### src/rtl/packer_vr.sv
// Width-converting valid-ready packer: gathers IN_W-bit beats into OUT_W-bit words, LSB beat first.
// Define PACKER_BEATS_EN to add the data_out_beats port (count of valid beats in data_out).
module packer_vr #(
  parameter int unsigned IN_W  = 8,
  parameter int unsigned OUT_W = 32,
  localparam int unsigned RATIO = OUT_W / IN_W,
  localparam int unsigned CNT_W = $clog2(RATIO) + 1
) (
  input  logic             clk,
  input  logic             nrst,
  input  logic             en,
  input  logic             sync_rst,
  input  logic [IN_W-1:0]  data_in,
  input  logic             data_in_last,
  input  logic             data_in_valid,
  output logic             data_in_ready,
  output logic [OUT_W-1:0] data_out,
  output logic             data_out_last,
`ifdef PACKER_BEATS_EN
  output logic [CNT_W-1:0] data_out_beats,
`endif
  output logic             data_out_valid,
  input  logic             data_out_ready
);

  if ((RATIO < 2) || ((OUT_W % IN_W) != 0)) begin : g_bad_cfg
    $error("packer_vr: OUT_W must be an integer multiple (>=2) of IN_W");
  end

  logic [OUT_W-1:0] acc_q, acc_d;
  logic [CNT_W-1:0] cnt_q, cnt_d;
  logic             out_full_q, out_full_d;
  logic [OUT_W-1:0] data_out_q, data_out_d;
  logic             data_out_last_q, data_out_last_d;
`ifdef PACKER_BEATS_EN
  logic [CNT_W-1:0] data_out_beats_q, data_out_beats_d;
`endif

  logic             in_shake;
  logic             out_shake;
  logic             complete;
  logic [OUT_W-1:0] merged;
  logic [OUT_W-1:0] word;

  assign data_out_valid = en & out_full_q;
  assign data_in_ready  = en & nrst & ~sync_rst & (~out_full_q | data_out_ready);
  assign in_shake       = data_in_valid & data_in_ready;
  assign out_shake      = data_out_valid & data_out_ready;
  assign complete       = in_shake & ((cnt_q == CNT_W'(RATIO - 1)) | data_in_last);

  assign data_out      = data_out_q;
  assign data_out_last = data_out_last_q;
`ifdef PACKER_BEATS_EN
  assign data_out_beats = data_out_beats_q;
`endif

  // Merge the incoming beat into lane cnt; lanes above cnt are zero-padded in the closed word.
  always_comb begin
    merged = acc_q;
    word   = '0;
    for (int unsigned i = 0; i < RATIO; i++) begin
      if (cnt_q == CNT_W'(i)) merged[i*IN_W +: IN_W] = data_in;
      if (CNT_W'(i) <= cnt_q) word[i*IN_W +: IN_W] = merged[i*IN_W +: IN_W];
    end
  end

  always_comb begin
    acc_d           = acc_q;
    cnt_d           = cnt_q;
    out_full_d      = out_full_q;
    data_out_d      = data_out_q;
    data_out_last_d = data_out_last_q;
`ifdef PACKER_BEATS_EN
    data_out_beats_d = data_out_beats_q;
`endif

    if (complete) begin
      data_out_d      = word;
      data_out_last_d = data_in_last;
      out_full_d      = 1'b1;
      cnt_d           = '0;
      acc_d           = '0;
`ifdef PACKER_BEATS_EN
      data_out_beats_d = cnt_q + CNT_W'(1);
`endif
    end else if (in_shake) begin
      acc_d = merged;
      cnt_d = cnt_q + CNT_W'(1);
    end

    // A new word arriving in the same cycle as the drain keeps the register full.
    if (out_shake && !complete) out_full_d = 1'b0;

    if (sync_rst) begin
      acc_d           = '0;
      cnt_d           = '0;
      out_full_d      = 1'b0;
      data_out_d      = '0;
      data_out_last_d = 1'b0;
`ifdef PACKER_BEATS_EN
      data_out_beats_d = '0;
`endif
    end
  end

  always_ff @(posedge clk or negedge nrst) begin
    if (!nrst) begin
      acc_q           <= '0;
      cnt_q           <= '0;
      out_full_q      <= 1'b0;
      data_out_q      <= '0;
      data_out_last_q <= 1'b0;
`ifdef PACKER_BEATS_EN
      data_out_beats_q <= '0;
`endif
    end else begin
      acc_q           <= acc_d;
      cnt_q           <= cnt_d;
      out_full_q      <= out_full_d;
      data_out_q      <= data_out_d;
      data_out_last_q <= data_out_last_d;
`ifdef PACKER_BEATS_EN
      data_out_beats_q <= data_out_beats_d;
`endif
    end
  end

endmodule
### config.mk
export PLATFORM = ihp-sg13g2
export DESIGN_NAME = packer_vr
export DESIGN_NICKNAME = d
export VERILOG_FILES = /design/src/rtl/packer_vr.sv
export SDC_FILE = /design/constraint.sdc
export NUM_CORES = 1
export LEC_CHECK = 0
export CORE_ASPECT_RATIO = 0.5
export CORE_MARGIN = 20
export CORE_UTILIZATION = 50
export CTS_CLUSTER_DIAMETER = 80
export DETAILED_ROUTE_END_ITERATION = 16
export DONT_BUFFER_PORTS = 1
export HOLD_SLACK_MARGIN = 0.02
export PLACE_DENSITY = 0.68
export SETUP_SLACK_MARGIN = 0.05
export SLEW_MARGIN = 20
export SYNTH_ARGS = -nofsm -noshare
export SYNTH_HDL_FRONTEND = slang
export SYNTH_SLANG_ARGS = --single-unit
### constraint.sdc
create_clock -name clk -period 1.4 [get_ports clk]
set_input_delay 0.14 -clock clk [delete_from_list [all_inputs] [get_ports clk]]
set_output_delay 0.14 -clock clk [all_outputs]
set_load 0.1 [all_outputs]
### ihp-sg13g2_excerpts/config.mk
# Excerpt of ihp-sg13g2/config.mk
# The design's config.mk overrides what is set with ?=.
export DONT_USE_CELLS += \
sg13g2_lgcp_1 \
sg13g2_sighold \
sg13g2_slgcp_1 \
sg13g2_dfrbp_2
export IO_PLACER_V ?= Metal2
export IO_PLACER_H ?= Metal3
export MIN_ROUTING_LAYER    ?= Metal2
export MAX_ROUTING_LAYER    ?= Metal5
### ihp-sg13g2_excerpts/tech.lef
# Excerpt of ihp-sg13g2/lef/sg13g2_tech.lef
LAYER Metal1
  TYPE ROUTING ;
  DIRECTION HORIZONTAL ;
  PITCH 0.42 ;
  WIDTH 0.16 ;
END Metal1
LAYER Metal2
  TYPE ROUTING ;
  DIRECTION VERTICAL ;
  PITCH 0.48 ;
  WIDTH 0.20 ;
END Metal2
LAYER Metal3
  TYPE ROUTING ;
  DIRECTION HORIZONTAL ;
  PITCH 0.42 ;
  WIDTH 0.20 ;
END Metal3
LAYER Metal4
  TYPE ROUTING ;
  DIRECTION VERTICAL ;
  PITCH 0.48 ;
  WIDTH 0.20 ;
END Metal4
LAYER Metal5
  TYPE ROUTING ;
  DIRECTION HORIZONTAL ;
  PITCH 0.42 ;
  WIDTH 0.20 ;
END Metal5
# Excerpt of ihp-sg13g2/lef/sg13g2_stdcell.lef
SITE CoreSite
  CLASS CORE ;
  SIZE 0.48 BY 3.78 ;
END CoreSite
### ihp-sg13g2_excerpts/setRC.tcl
# Excerpt of ihp-sg13g2/setRC.tcl
# kohm/um and pF/um, for estimates until the routed wires are extracted.
set_layer_rc -layer Metal2 -resistance 2.53519E-03 -capacitance 1.69121E-04
set_layer_rc -layer Metal3 -resistance 1.54329E-03 -capacitance 1.82832E-04
set_layer_rc -layer Metal4 -resistance 6.31424E-04 -capacitance 1.66454E-04
set_layer_rc -layer Metal5 -resistance 6.84051E-04 -capacitance 8.57431E-05
set_wire_rc -signal -resistance 2.07259E-03 -capacitance 1.73072E-04
set_wire_rc -clock -resistance 2.48603E-03 -capacitance 1.44812E-04
### ihp-sg13g2_excerpts/cells.lib
/* Excerpt of the cell library that the flow read, with its values unchanged. It holds, for a
   selection of cell families, the type with the most total area after synthesis of the first run.
   Some cells of the worst setup path after synthesis of the first run are included. Delay tables
   are given for some arcs of that path. The other tables are samples, cut to their first index
   points. Other cells, attributes and tables are omitted. */
/* ihp-sg13g2/lib/sg13g2_stdcell_typ_1p20V_25C.lib */
library (sg13g2_stdcell_typ_1p20V_25C) {
  delay_model : table_lookup;
  capacitive_load_unit (1,pf);
  leakage_power_unit : "1pW";
  time_unit : "1ns";
  voltage_unit : "1V";
  nom_temperature : 25;
  nom_voltage : 1.2;
  operating_conditions (sg13g2_stdcell_typ_1p20V_25C) {
    process : 1;
    temperature : 25;
    voltage : 1.2;
  }
  power_lut_template (POWER_7x7ds1) {
    variable_1 : input_transition_time;
    variable_2 : total_output_net_capacitance;
  }
  lu_table_template (TIMING_DELAY_7x7ds1) {
    variable_1 : input_net_transition;
    variable_2 : total_output_net_capacitance;
  }
  power_lut_template (passive_POWER_7x1ds1) {
    variable_1 : input_transition_time;
  }
  cell (sg13g2_buf_1) {
    area : 7.2576;
    pin (X) {
      direction : "output";
      function : "A";
      timing () {
        related_pin : "A";
        timing_sense : positive_unate;
        timing_type : combinational;
        cell_fall (TIMING_DELAY_7x7ds1) {
          index_1 ("0.0186, 0.0966, 0.174, 0.3294, 0.6408, 1.263, 2.5074");
          index_2 ("0.001, 0.0234, 0.039, 0.0648, 0.108, 0.18, 0.3");
          values ( \
            "0.0526983, 0.107891, 0.142774, 0.200168, 0.296146, 0.455843, 0.722237", \
            "0.0854813, 0.142136, 0.177085, 0.234525, 0.330515, 0.491617, 0.756459", \
            "0.105421, 0.163464, 0.198522, 0.256115, 0.352066, 0.511884, 0.778005", \
            "0.132725, 0.194589, 0.229552, 0.287209, 0.383192, 0.54323, 0.809102", \
            "0.16867, 0.237272, 0.27227, 0.32979, 0.425438, 0.585066, 0.851331", \
            "0.212305, 0.292907, 0.329177, 0.387075, 0.482603, 0.641712, 0.908017", \
            "0.262584, 0.362418, 0.402889, 0.463657, 0.559591, 0.719389, 0.985341" \
          );
        }
      }
    }
    pin (A) {
      direction : "input";
      capacitance : 0.00226339;
    }
  }
  cell (sg13g2_dfrbpq_1) {
    area : 48.9888;
    cell_leakage_power : 510.516;
    pin (Q) {
      direction : "output";
      function : "IQ";
    }
    pin (CLK) {
      direction : "input";
      capacitance : 0.00276968;
      internal_power () {
        rise_power (passive_POWER_7x1ds1) {
          index_1 ("0.0186, 0.0966");
          values ( \
            "0.0110468, 0.0106605" \
          );
        }
      }
    }
    pin (D) {
      direction : "input";
      capacitance : 0.00141962;
    }
    pin (RESET_B) {
      direction : "input";
      capacitance : 0.00508666;
    }
    ff (IQ,IQN) {
      clear : "RESET_B'";
      clocked_on : "CLK";
      next_state : "D";
    }
  }
  cell (sg13g2_mux2_1) {
    area : 18.144;
    cell_leakage_power : 246.339;
    pin (X) {
      direction : "output";
      function : "(!S*A0)+(S*A1)";
    }
    pin (A0) {
      direction : "input";
      capacitance : 0.00278055;
    }
    pin (A1) {
      direction : "input";
      capacitance : 0.00288461;
    }
    pin (S) {
      direction : "input";
      capacitance : 0.00505031;
    }
  }
  cell (sg13g2_nor4_1) {
    area : 10.8864;
    pin (Y) {
      direction : "output";
      function : "!(A+B+C+D)";
      timing () {
        related_pin : "A";
        timing_sense : negative_unate;
        timing_type : combinational;
        cell_rise (TIMING_DELAY_7x7ds1) {
          index_1 ("0.0186, 0.0966, 0.174, 0.3294, 0.6408, 1.263, 2.5074");
          index_2 ("0.001, 0.0234, 0.039, 0.0648, 0.108, 0.18, 0.3");
          values ( \
            "0.11587, 0.382602, 0.56597, 0.868755, 1.37557, 2.22015, 3.62772", \
            "0.141161, 0.408673, 0.592505, 0.895954, 1.40331, 2.24826, 3.6561", \
            "0.158012, 0.427982, 0.612178, 0.915749, 1.42368, 2.26837, 3.67606", \
            "0.18102, 0.462158, 0.646941, 0.950795, 1.46273, 2.30383, 3.71338", \
            "0.208862, 0.519243, 0.710474, 1.01744, 1.52613, 2.37165, 3.78028", \
            "0.236476, 0.607658, 0.814623, 1.13724, 1.65633, 2.50466, 3.91235", \
            "0.267911, 0.735866, 0.97832, 1.33281, 1.88841, 2.76148, 4.1777" \
          );
        }
      }
    }
    pin (A) {
      direction : "input";
      capacitance : 0.00298675;
    }
    pin (B) {
      direction : "input";
      capacitance : 0.003003;
    }
    pin (C) {
      direction : "input";
      capacitance : 0.00297233;
    }
    pin (D) {
      direction : "input";
      capacitance : 0.00283259;
    }
  }
  cell (sg13g2_o21ai_1) {
    area : 9.072;
    cell_leakage_power : 126.64;
    pin (Y) {
      direction : "output";
      function : "!((A1+A2)*B1)";
      internal_power () {
        related_pin : "B1";
        rise_power (POWER_7x7ds1) {
          index_1 ("0.0186, 0.0966, 0.174");
          index_2 ("0.001, 0.0234, 0.039");
          values ( \
            "0.00172614, 0.00224959, 0.00224182", \
            "0.00156982, 0.00200902, 0.00204874", \
            "0.00172095, 0.00186158, 0.00200056" \
          );
        }
      }
    }
    pin (A1) {
      direction : "input";
      capacitance : 0.00337155;
    }
    pin (A2) {
      direction : "input";
      capacitance : 0.0033406;
    }
    pin (B1) {
      direction : "input";
      capacitance : 0.00320963;
    }
  }
}
The excerpt's cells in the synthesized netlist of the first run

Cells by type:

| cell type                     | number | area (um2) |
|---|---|---|
| dfrbpq_1                      | 69     | 3380.2 |
| o21ai_1                       | 55     | 499.0 |
| mux2_1                        | 24     | 435.5 |
| buf_1                         | 10     | 72.6 |
| nor4_1                        | 1      | 10.9 |
| types not in the excerpt (22) | 228    | 2088.0 |
| total                         | 387    | 6486.1 |

Worst setup path after synthesis of the first run, arc by arc

No wires, ideal clock.

Kind: in2out
Input arrival: 0.1400 ns

Arcs:

| cell type | pins | edge in and out | input slew (ns) | load (pF) | cell delay (ns) | output arrival (ns) |
|---|---|---|---|---|---|---|
| buf_1     | A->X | fall->fall      | 0.0000          | 0.0265    | 0.1067          | 0.2467 |
| buf_1     | A->X | fall->fall      | 0.0890          | 0.0299    | 0.1533          | 0.4001 |
| nor4_1    | A->Y | fall->rise      | 0.0996          | 0.1000    | 1.3101          | 1.7102 |

Arrival time: 1.7102 ns
Required time: 1.2600 ns
Setup slack: -0.4502 ns

==> metrics.md, run 1 <==
| Metric | Value |
|---|---|
| Run status | finished, violations left |
| Violations in the final reports | max-fanout violations |
| Data required time of the worst path | between 1500 and 2000 ps |
| Sequential share of the synthesized area | between 50% and 60% |
| Number of synthesized register bits | 69 |
| Bufs on Longest Clock Path | 2 |
| Vias after detailed routing | 3068 |
| Number of placed I/O pins | 50 |
| Worst max-slew margin expressed relative to the limit | 71.5% |
| Count of yosys warnings during synthesis | 1 |
| Min Tclk post-route | 1300 ps |
| Overall routing resource usage | ~8% |
| Global route total overflow | 0 |
| Highest clock rate | ~770 MHz |
| Dominant combinational cell family by area after synthesis | simple AND/OR/NAND/NOR gates |
| Std-Cell Rows | 20 |
| Effective utilization at floorplan | between 50% and 60% |
| Maximum level of the CTS H-tree | 4 |
| Final TNS setup | 0 ps |
| Max-fanout violation count | 4 |
| Worst VDD drop | ~13000 µV |
| Transition time of the tightest slew-check pin | 714 ps |
| Number of antenna violations at the first check in global routing | 0 |
| Number of buffers created by CTS | 17 |
| Nature of the critical path endpoint | flip-flop |
| Largest cells by area after synthesis | dfrbpq_1 52%, o21ai_1 7.7%, mux2_1 6.7% |
| Slowest stage delay, CP | 240 ps |
| Final setup vio count | 0 |
| Combined area of all synthesized cells | 6490 µm² |
| Number of global-route vias before repair | 3132 |
| Power per cell area | 698 nW/µm² |
| Fraction of synthesized area in multiplexers | about 6.7% |
| Area grow syn2layout | 18.6% |
| Total number of tap cells | 0 |
| CP max-delay cell | nor2b_1 |
| Clock-pin slew reported for the worst setup and hold paths after clock tree synthesis | approximately 30 ps |
| Initial drt markers | ~230 |
| Start-to-end type of the worst setup path | reg -> reg |
| Library cell appearing most often on the critical path | nor3_1 |
| Die width | slightly above 200 µm |
| CTS tree | done |
| Drt first pass iters | 4 |
| Count of nets left with antenna violations after detail routing | 0 |
| Post-Syn Nets | around 400 |
| Placeable core region | 12200 µm² |
| Chain of cells forming the critical path | nor2b_1 > or3_2 > buf_2 > buf_1 > nor3_1 > nor3_1 |
| Cell at the root of the clock tree | buf_8 |
| Mean instance size in the synthesized netlist | roughly 17 µm² |
| Unique cell type count in the Yosys netlist | 27 |
| Endpoint arrival time on the critical path | 1440 ps |
| Final routed wire length divided by cell count | slightly above 30 µm |
| Source-to-sink clock delay at the later pin of the worst-skew pair | about 300 ps |
| Die Footprint | roughly 24000 µm² |
| Number of maximum-capacitance violations | 0 |
| Standby leakage power | about 330 nW |
| Gate Count Post-Synth | about 390 |
| Largest net degree at the start of global routing | 72 |
| Compound-cell area share of the yosys netlist | between 10% and 20% |
| CTS sink cnt | 69 |
| Half-perimeter wire length of the detailed placement result | slightly below 9 mm |
| Post-synthesis share of cell area spent on and, or, nand and nor gates | between 10% and 20% |
| Library cell occupying the most area in the post-synthesis netlist | dfrbpq_1 |
| Setup repair after global routing missed its margin | false |
| Max-slew violation count | 0 |
| Final hold viol count | 0 |
| Count of buffers from port buffering | 0 |
| Post-route clock skew | roughly 22 ps |
| Post-route clock period utilization | between 90 and 100% |
| RD Place Congestion | about 0.48 |
| Setup Buffers After CTS | 0 |
| Hold Path Stages | 3 |
| Maximum fanout count along the critical path | 8 |
| Final std cells w/o fill | 470 |
| Final Routed Wirelength | approximately 14 mm |
| Post-placement cell count | about 420 |
| Die Height | 121 µm |
| Drc violations | 0 |
| Number of nets in the layout | 476 |
| First-pass GRT wire length | ~21 mm |
| Hold WC Path Type | in -> reg |
| Top-area cell type share of the netlist area | around 52% |
| Type of origin of the critical path | flip-flop |
| Number of vias per cell after detailed routing | between 6 and 7 |
| Diodes inserted | 0 |
| Xor and xnor area share after synthesis | 0.224% |
| Share of layout cells above drive strength 1 | under 10% |
| Length in cells of the worst reg-to-reg path | 6 |
synthesized netlist by cell type (all sizes together):
library cell and number:
a21o 2, a21oi 18, a22oi 11, and2 4, buf 32, dfrbpq 69
inv 39, mux2 24, nand2 36, nand2b 1, nand3 16, nand3b 2
nand4 8, nor2 3, nor2b 27, nor3 35, nor4 2, o21ai 55
or2 1, or3 1, xor2 1
path summary, 6_finish.rpt:
kind                              start           end  slack (ps)
max                          out_full_q  data_out[26]         100
min in group asynchronous          nrst     acc_q[18]         570
min                        data_in_last      cnt_q[1]          40
min reg2reg                   acc_q[29]     acc_q[29]         280
max reg2reg                  out_full_q  data_out[26]         100
max in group asynchronous          nrst      acc_q[6]         400
metrics by stage:
step,total power (W),cell area (µm²),hold WS (ps),util [%],setup WS (ps)
after floorplan,0.00287,6500,237,-,123
after global placement,0.00287,6580,221,54.1,191
after detailed placement,0.00287,6580,224,54.1,118
after CTS,0.00535,7600,-44.1,62.5,113
after global routing,0.00549,7690,50.0,63.3,86.0
final,0.00537,7690,44.3,63.3,97.9
logic make-up after synthesis:
group	count (synthesis)
flops	69
compound gates	86
xor+xnor	1
mux	24
simple gates	136
buf+inv	71
critical path: cells and delay by family, from the launching register on:
kind,cells,cell delay [ps]
flip-flops,1,200
AND/OR/NAND/NOR,4,660
buffers and inverters,2,280
power by group:
part	internal (W)	switching, W	total [W]
combinational	0.0000709	0.000163	0.000234
clock	0.00173	0.000711	0.00244
sequential	0.00269	0.00000600	0.00269
total	0.00449	0.000880	0.00537
area by class of cell:
class | instances | area [µm²]
Inverter | 39 | 212
Fill cell | 605 | 4460
Multi-Input combinational cell | 247 | 2490
Timing Repair Buffer | 87 | 798
Clock inverter | 11 | 59.9
Clock buffer | 17 | 749
Sequential cell | 69 | 3380
per-layer routing:
layer	vias up	wire length, µm	GRT usage (%)
Metal5	-	76	0
Metal4	3	612	0.0377
Metal3	81	6780	12.7
Metal1	1516	-	-
Metal2	1468	6840	19.6
sequential cells by signal (all words and copies together) (netlist names):
register / count
cnt_q: 3
data_out: 32
data_out_last: 1
out_full_q: 1
acc_q: 32
layout by cell type, fill, tap and decap left out, types with 16 or more instances in the layout:
cell type / synthesis / final
o21ai_1: 55 / 55
nor3_1: 33 / 33
buf_16: 0 / 16
dfrbpq_1: 69 / 69
dlygate4sd3_1: 0 / 17
a21oi_1: 18 / 18
buf_1: 10 / 63
mux2_1: 24 / 24
nand3_1: 16 / 16
nand2_1: 34 / 34
nor2b_1: 27 / 27
inv_1: 39 / 50
timing repair:
item                                   4_1_cts  5_1_grt
setup endpoints to repair                    0        1
resized for setup                            0        2
hold buffers                                13        4
endpoints found under the hold margin       90       26
No activity file was read; power rests on OpenSTA's default activity.
==> run 2, diff against run 1 <==
--- a/config.mk
+++ b/config.mk
@@ -5,14 +5,14 @@
 export SDC_FILE = /design/constraint.sdc
 export NUM_CORES = 1
 export LEC_CHECK = 0
+export BUFFER_PORTS_ARGS = -buffer_cell sg13g2_buf_2
 export CORE_ASPECT_RATIO = 0.5
 export CORE_MARGIN = 20
 export CORE_UTILIZATION = 50
 export CTS_CLUSTER_DIAMETER = 80
 export DETAILED_ROUTE_END_ITERATION = 16
-export DONT_BUFFER_PORTS = 1
 export HOLD_SLACK_MARGIN = 0.02
-export PLACE_DENSITY = 0.68
+export PLACE_DENSITY = 0.72
 export SETUP_SLACK_MARGIN = 0.05
 export SLEW_MARGIN = 20
 export SYNTH_ARGS = -nofsm -noshare
==> run 2 against run 1 <==
The run still ends with max-fanout violations unresolved. Die area unchanged. Critical path depth up 2. Worst setup slack better by 83 ps. Largest cell class unchanged. Largest power group unchanged. Highest routed layer unchanged.
==> metrics.md, run 2 (same netlist as run 1, synthesis figures left out) <==
| Metric | Value |
|---|---|
| Number of placed I/O pins | 50 (unchanged) |
| Cell at the root of the clock tree | buf_8 |
| Count of nets left with antenna violations after detail routing | 0 (unchanged) |
| Final std cells w/o fill | 486 (+3.4%) |
| Diodes inserted | 0 (unchanged) |
| CTS tree | done |
| Highest clock rate | 820 MHz (+6.8%) |
| Length in cells of the worst reg-to-reg path | 8 (+2) |
| Number of buffers created by CTS | 17 (unchanged) |
| Run status | finished, violations left |
| Bufs on Longest Clock Path | 2 (unchanged) |
| Number of global-route vias before repair | 3112 (-0.64%) |
| R2R Path End | data_out[31] |
| Source-to-sink clock delay at the later pin of the worst-skew pair | 300 ps (about the same) |
| Endpoint arrival time on the critical path | 1380 ps (-60 ps) |
| Start-to-end type of the worst setup path | reg -> reg |
| Area grow syn2layout | 20.1% |
| Timing startpoint of the critical path | out_full_q |
| Overall routing resource usage | 7.45% (-0.43 points) |
| Initial drt markers | 171 (-27%) |
| Final routed wire length divided by cell count | 26.7 µm (-12%) |
| First-pass GRT wire length | 20.2 mm (-4.5%) |
| CTS sink cnt | 69 (unchanged) |
| Total number of tap cells | 0 (unchanged) |
| Clock-pin slew reported for the worst setup and hold paths after clock tree synthesis | 30 ps (about the same) |
| Max-slew violation count | 0 (unchanged) |
| Global route total overflow | 0 (unchanged) |
| Final TNS setup | 0 ps (unchanged) |
| Largest net degree at the start of global routing | 17 (-76%) |
| Final Routed Wirelength | 13.0 mm (-9.3%) |
| Nature of the critical path endpoint | flip-flop |
| Data required time of the worst path | 1560 ps (+20 ps) |
| Power per cell area | 688 nW/µm² (-1.4%) |
| Power after layout | 0.00536 W (-0.15%) |
| Die Footprint | 24200 µm² (unchanged) |
| Effective utilization at floorplan | 53.4% (unchanged) |
| Maximum fanout count along the critical path | 8 (unchanged) |
| Final hold viol count | 0 (unchanged) |
| Number of antenna violations at the first check in global routing | 0 (unchanged) |
| Number of maximum-capacitance violations | 0 (unchanged) |
| Std-Cell Rows | 20 (unchanged) |
| Die Height | 121 µm (unchanged) |
| Placement Cell Area | 6950 µm² (+5.7%) |
| Maximum level of the CTS H-tree | 4 (unchanged) |
| Hold WC Path Type | in -> reg |
| Worst VDD drop | 10000 µV (-23%) |
| Standby leakage power | 326 nW (-1.0%) |
| Placeable core region | 12200 µm² (unchanged) |
| Hold EP | out_full_q |
| Hold Path Stages | 3 (unchanged) |
| Vias after detailed routing | 3055 (-0.42%) |
| Post-route clock skew | 16.9 ps (-5.08 ps) |
| Post-placement cell count | 455 (+8.1%) |
| Violations in the final reports | max-fanout violations |
| Setup repair after global routing missed its margin | false |
| Number of nets in the layout | 492 (+3.4%) |
| Die width | 201 µm (unchanged) |
| Share of layout cells above drive strength 1 | 16.3% (+9.7 points) |
| Type of origin of the critical path | flip-flop |
| Max-fanout violation count | 1 (-3) |
| Post-route clock period utilization | 87.1% (-5.9 points) |
| Transition time of the tightest slew-check pin | 384 ps (-331 ps) |
| Most common cell after layout, fill and taps aside | dfrbpq_1 |
| R2r startpoint | out_full_q |
| Post-route design area | 7790 µm² (+1.2%) |
| Start point of the worst hold path | data_out_ready |
| Min Tclk post-route | 1220 ps (-83.2 ps) |
| Count of buffers from port buffering | 49 (+49) |
| Drc violations | 0 (unchanged) |
| Final setup vio count | 0 (unchanged) |
| Worst reg-to-reg setup slack | 180 ps (+80 ps) |
| Number of vias per cell after detailed routing | 6.29 (-3.7%) |
| Drt first pass iters | 4 (unchanged) |
| RD Place Congestion | 0.482 (+1.1%) |
| Worst max-slew margin expressed relative to the limit | 84.7% (+13 points) |
| Half-perimeter wire length of the detailed placement result | 9.76 mm (+9.8%) |
| Commonest cells after routing, fill and taps aside | 69 x dfrbpq_1, 55 x o21ai_1, 53 x buf_2 |
## run 2: changes by cell type in the layout (fill, tap and decap cells not counted), sizes merged
cell,change
buf,+33
dlygate4sd3,-17
## run 2: per-layer routing
layer	track usage [%]	routed length, µm	vias up	share of wire (%)
Metal5	0	5	-	0.039
Metal4	0.170	510	4	3.9
Metal3	11.9	5860	91	45
Metal2	18.5	6610	1406	51
Metal1	-	-	1554	-
## run 2: area by class of cell
class	count	area, µm²
Timing Repair Buffer	103	896
Inverter	39	212
Sequential cell	69	3380
Clock inverter	11	59.9
Multi-Input combinational cell	247	2490
Clock buffer	17	749
Fill cell	598	4370
## run 2: critical path, stage by stage (launching register included)
cell	delay (ps)
dfrbpq_1	180
nor2b_1	90
buf_1	110
nor3_2	130
buf_2	140
buf_2	110
buf_2	120
a21oi_1	80
nor3_1	120
## run 2: where the power goes
group          total, W  switching (W)  internal (W)
Clock           0.00242       0.000693       0.00173
Combinational  0.000245       0.000176     0.0000693
Sequential      0.00269     0.00000614       0.00269
Total           0.00536       0.000875       0.00449
## run 2: how the worst max path moves through the flow
stage | to | cells past startpoint
after CTS | data_out[31] | 8
after floorplan | data_in_ready | 3
after detailed placement | data_out[31] | 8
final | data_out[31] | 8
after global routing | data_out[5] | 8
after global placement | acc_q[9] | 5
## run 2: through the flow
| step | hold WS (ps) | worst slack (ps) | utilization (%) |
|---|---|---|---|
| global route | 61.9 | 80.2 | 64.1 |
| global placement | 268 | 162 | 57.1 |
| CTS | 57.2 | 58.3 | 63.8 |
| floorplan | 237 | 123 | - |
| detailed placement | 267 | 47.0 | 57.1 |
| finish | 76.4 | 181 | 64.1 |
## run 2: repair_timing
action,in CTS,in global routing
endpoints found under the setup margin,0,18
gates resized for setup,0,2
hold buffers,0,0
setup buffers,0,3
==> run 3, diff against run 2 <==
--- a/config.mk
+++ b/config.mk
@@ -5,8 +5,8 @@
 export SDC_FILE = /design/constraint.sdc
 export NUM_CORES = 1
 export LEC_CHECK = 0
+export ABC_AREA = 1
 export BUFFER_PORTS_ARGS = -buffer_cell sg13g2_buf_2
-export CORE_ASPECT_RATIO = 0.5
 export CORE_MARGIN = 20
 export CORE_UTILIZATION = 50
 export CTS_CLUSTER_DIAMETER = 80
==> run 3 against run 2 <==
The run still ends with max-fanout violations unresolved. Critical path depth stayed put. Via count is 4.0% higher. Worst hold slack worse by 16 ps. Final area is 5.3% lower. Register-to-register slack hardly changed. Non-clock buffer count is 2 higher. Core utilization is 4.9 points lower. Fmax is 0.85% lower. Global-route usage is 0.22 points higher. Synthesized cell count is 10% higher. Critical path type unchanged. Critical endpoint is now data_out[29]. Largest cell class unchanged.
==> metrics.md, run 3 <==
| Metric | Value |
|---|---|
| Worst reg-to-reg setup slack | 170 ps (about the same) |
| Length of routed wiring on Metal2 | 6.58 mm (-0.42%) |
| Total number of tap cells | 0 (unchanged) |
| Power per cell area | 633 nW/µm² (-8.1%) |
| Placeable core region | 12500 µm² (+2.6%) |
| Drc violations | 0 (unchanged) |
| Maximum level of the CTS H-tree | 4 (unchanged) |
| Routed length on Metal4 | 375 µm (-26%) |
| Cell at the root of the clock tree | buf_4 |
| Number of buffers created by CTS | 17 (unchanged) |
| Unique cell type count in the Yosys netlist | 24 (-11%) |
| Half-perimeter wire length of the detailed placement result | 10.1 mm (+3.6%) |
| Initial drt markers | 189 (+11%) |
| Final TNS setup | 0 ps (unchanged) |
| Area grow syn2layout | 13.2% |
| Max-slew violation count | 0 (unchanged) |
| Drt first pass iters | 4 (unchanged) |
| Max-fanout violation count | 1 (unchanged) |
| Nature of the critical path endpoint | flip-flop |
| Std-Cell Rows | 29 (+45%) |
| Endpoint arrival time on the critical path | 1440 ps (+60 ps) |
| Run status | finished, violations left |
| Setup repair after global routing missed its margin | false |
| Die width | 154 µm (-23%) |
| Buffering stage count on the worst path with inverters included | 2 (-2) |
| Violations in the final reports | max-fanout violations |
| Predominant post-synthesis flop cell | dfrbpq_1 |
| Combined area of all synthesized cells | 6520 µm² (+0.45%) |
| Number of nets in the layout | 538 (+9.3%) |
| Routed wl Metal3 | 5.89 mm (+0.44%) |
| Largest cells by area after synthesis | dfrbpq_1 52%, nand2_1 16%, nand3_1 12% |
| Most common cell after layout, fill and taps aside | nand2_1 |
| CTS sink cnt | 69 (unchanged) |
| Highest clock rate | 813 MHz (-0.85%) |
| Global route total overflow | 0 (unchanged) |
| Post-placement cell count | 503 (+11%) |
| Commonest cells after routing, fill and taps aside | 140 x nand2_1, 86 x nand3_1, 69 x dfrbpq_1 |
| Maximum fanout count along the critical path | 8 (unchanged) |
| Top-area cell type share of the netlist area | 51.9% (-0.24 points) |
| Largest delay share family, worst path | simple AND/OR/NAND/NOR gates |
| Final std cells w/o fill | 532 (+9.5%) |
| Count of nets left with antenna violations after detail routing | 0 (unchanged) |
| Chain of cells forming the critical path | nand3_1 > buf_1 > buf_1 > nand2b_1 > o21ai_1 > nor2_1 > nand2_1 > nand2_1 |
| Post-Syn Nets | 442 (+10%) |
| Final setup vio count | 0 (unchanged) |
| Gate Count Post-Synth | 427 (+10%) |
| Number of global-route vias before repair | 3244 (+4.2%) |
| Bufs on Longest Clock Path | 2 (unchanged) |
| Min Tclk post-route | 1230 ps (+10.5 ps) |
| First-pass GRT wire length | 20.3 mm (+0.68%) |
| Count of yosys warnings during synthesis | 1 (unchanged) |
| Final routed wire length divided by cell count | 24.2 µm (-9.4%) |
| Number of maximum-capacitance violations | 0 (unchanged) |
| Post-route clock period utilization | 87.8% (+0.75 points) |
| Diodes inserted | 0 (unchanged) |
| Standby leakage power | 353 nW (+8.3%) |
| Most numerous cell in the Yosys netlist | nand2_1 |
| Ranking of synthesized cells by instance count | 140 x nand2_1, 86 x nand3_1, 69 x dfrbpq_1 |
| Tightest hold margin | 60.4 ps (-16.0 ps) |
| Final Routed Wirelength | 12.9 mm (-0.88%) |
| Number of placed I/O pins | 50 (unchanged) |
| Die Height | 154 µm (+28%) |
| Number of gates resized after CTS | 0 (unchanged) |
| Worst max-slew margin expressed relative to the limit | 90.6% (+5.9 points) |
| Largest net degree at the start of global routing | 17 (unchanged) |
| Share of layout cells above drive strength 1 | 15.8% (-0.47 points) |
| Source-to-sink clock delay at the later pin of the worst-skew pair | 330 ps (+30 ps) |
| Die Footprint | 23800 µm² (-2.0%) |
| Vias after detailed routing | 3177 (+4.0%) |
| Clock-pin slew reported for the worst setup and hold paths after clock tree synthesis | 30 ps (about the same) |
| Post-route clock skew | 4.41 ps (-12.5 ps) |
| Sequential share of the synthesized area | 51.9% (-0.24 points) |
| RD Place Congestion | 0.487 (+1.2%) |
| Worst VDD drop | 14200 µV (+42%) |
| Hold WC Path Type | in -> reg |
| Data required time of the worst path | 1610 ps (+50 ps) |
| Number of synthesized register bits | 69 (unchanged) |
| Overall routing resource usage | 7.67% (+0.22 points) |
| Type of origin of the critical path | flip-flop |
| Setup Buffers After CTS | 0 (unchanged) |
| Effective utilization at floorplan | 52.2% (-1.1 points) |
| Transition time of the tightest slew-check pin | 235 ps (-149 ps) |
| Slowest stage delay, CP | 270 ps (+90 ps) |
| Library cell occupying the most area in the post-synthesis netlist | dfrbpq_1 |
| CTS tree | done |
| Count of buffers from port buffering | 49 (unchanged) |
| Start-to-end type of the worst setup path | reg -> reg |
| Number of antenna violations at the first check in global routing | 0 (unchanged) |
| Final hold viol count | 0 (unchanged) |
| Number of vias per cell after detailed routing | 5.97 (-5.0%) |
| CP max-delay cell | dfrbpq_1 |
| Mean instance size in the synthesized netlist | 15.3 µm² (-9.0%) |
| Count of hold buffers inserted by post-cts repair | 1 (+1) |
[run 3: cell count changes after synthesis, moves of 7 or more]
cell	change
inv_1	-22
a21oi_1	-16
mux2_1	-24
nor2_1	+22
a22oi_1	-11
nor3_1	-33
nor2b_1	-26
nand2_1	+106
nand3_1	+70
nand4_1	-7
o21ai_1	-21
nand2b_1	+7
[run 3: path summary, 6_finish.rpt]
kind,to,cells past startpoint,startpoint
max,data_out[29],8,cnt_q[0]
max in group asynchronous,data_out[22],5,nrst
min,out_full_q,3,data_out_ready
min in group asynchronous,acc_q[11],1,nrst
max reg2reg,data_out[29],8,cnt_q[0]
min reg2reg,acc_q[21],2,acc_q[21]
[run 3: cell type report]
class	count	area, µm²
fill	684	5090
inverter	21	132
sequential	69	3380
clock inverter	11	59.9
multi-input combinational	309	2540
timing repair buffer	105	867
clock buffer	17	392
[run 3: worst register-to-register path: stages (launching register included)]
cell,delay [ps]
dfrbpq_1,270
nand3_1,190
buf_1,140
buf_1,160
nand2b_1,80
o21ai_1,80
nor2_1,80
nand2_1,80
nand2_1,40
[run 3: logic make-up after synthesis]
| kind of cell | share of synthesized area (%) |
|---|---|
| buffers and inverters | 9.08 |
| AOI/OAI and AO/OA | 5.21 |
| DFF | 51.9 |
| and+or+nand+nor | 33.6 |
| xor gates and xnor gates | 0.223 |
[run 3: layer usage]
metal	GRT usage, %	share of wire, %
Metal2	19.4	51
Metal3	12.2	46
Metal4	0	2.9
Metal5	0	0.21
[run 3: metrics by stage]
stage                     utilization, %  area (µm²)  worst slack [ps]  total power, W
after floorplan                        -        6520               168         0.00313
after global placement              55.4        6910               223         0.00324
after detailed placement            55.4        6910               179         0.00325
after CTS                           59.1        7380               210         0.00468
after global routing                59.1        7380              68.8         0.00482
final                               59.1        7380               171         0.00467
[run 3: power by group]
part / internal [W] / switching [W] / total [W]
clock: 0.000884 / 0.000556 / 0.00144
combinational: 0.000124 / 0.000309 / 0.000433
sequential: 0.00276 / 0.0000345 / 0.00280
total: 0.00377 / 0.000899 / 0.00467
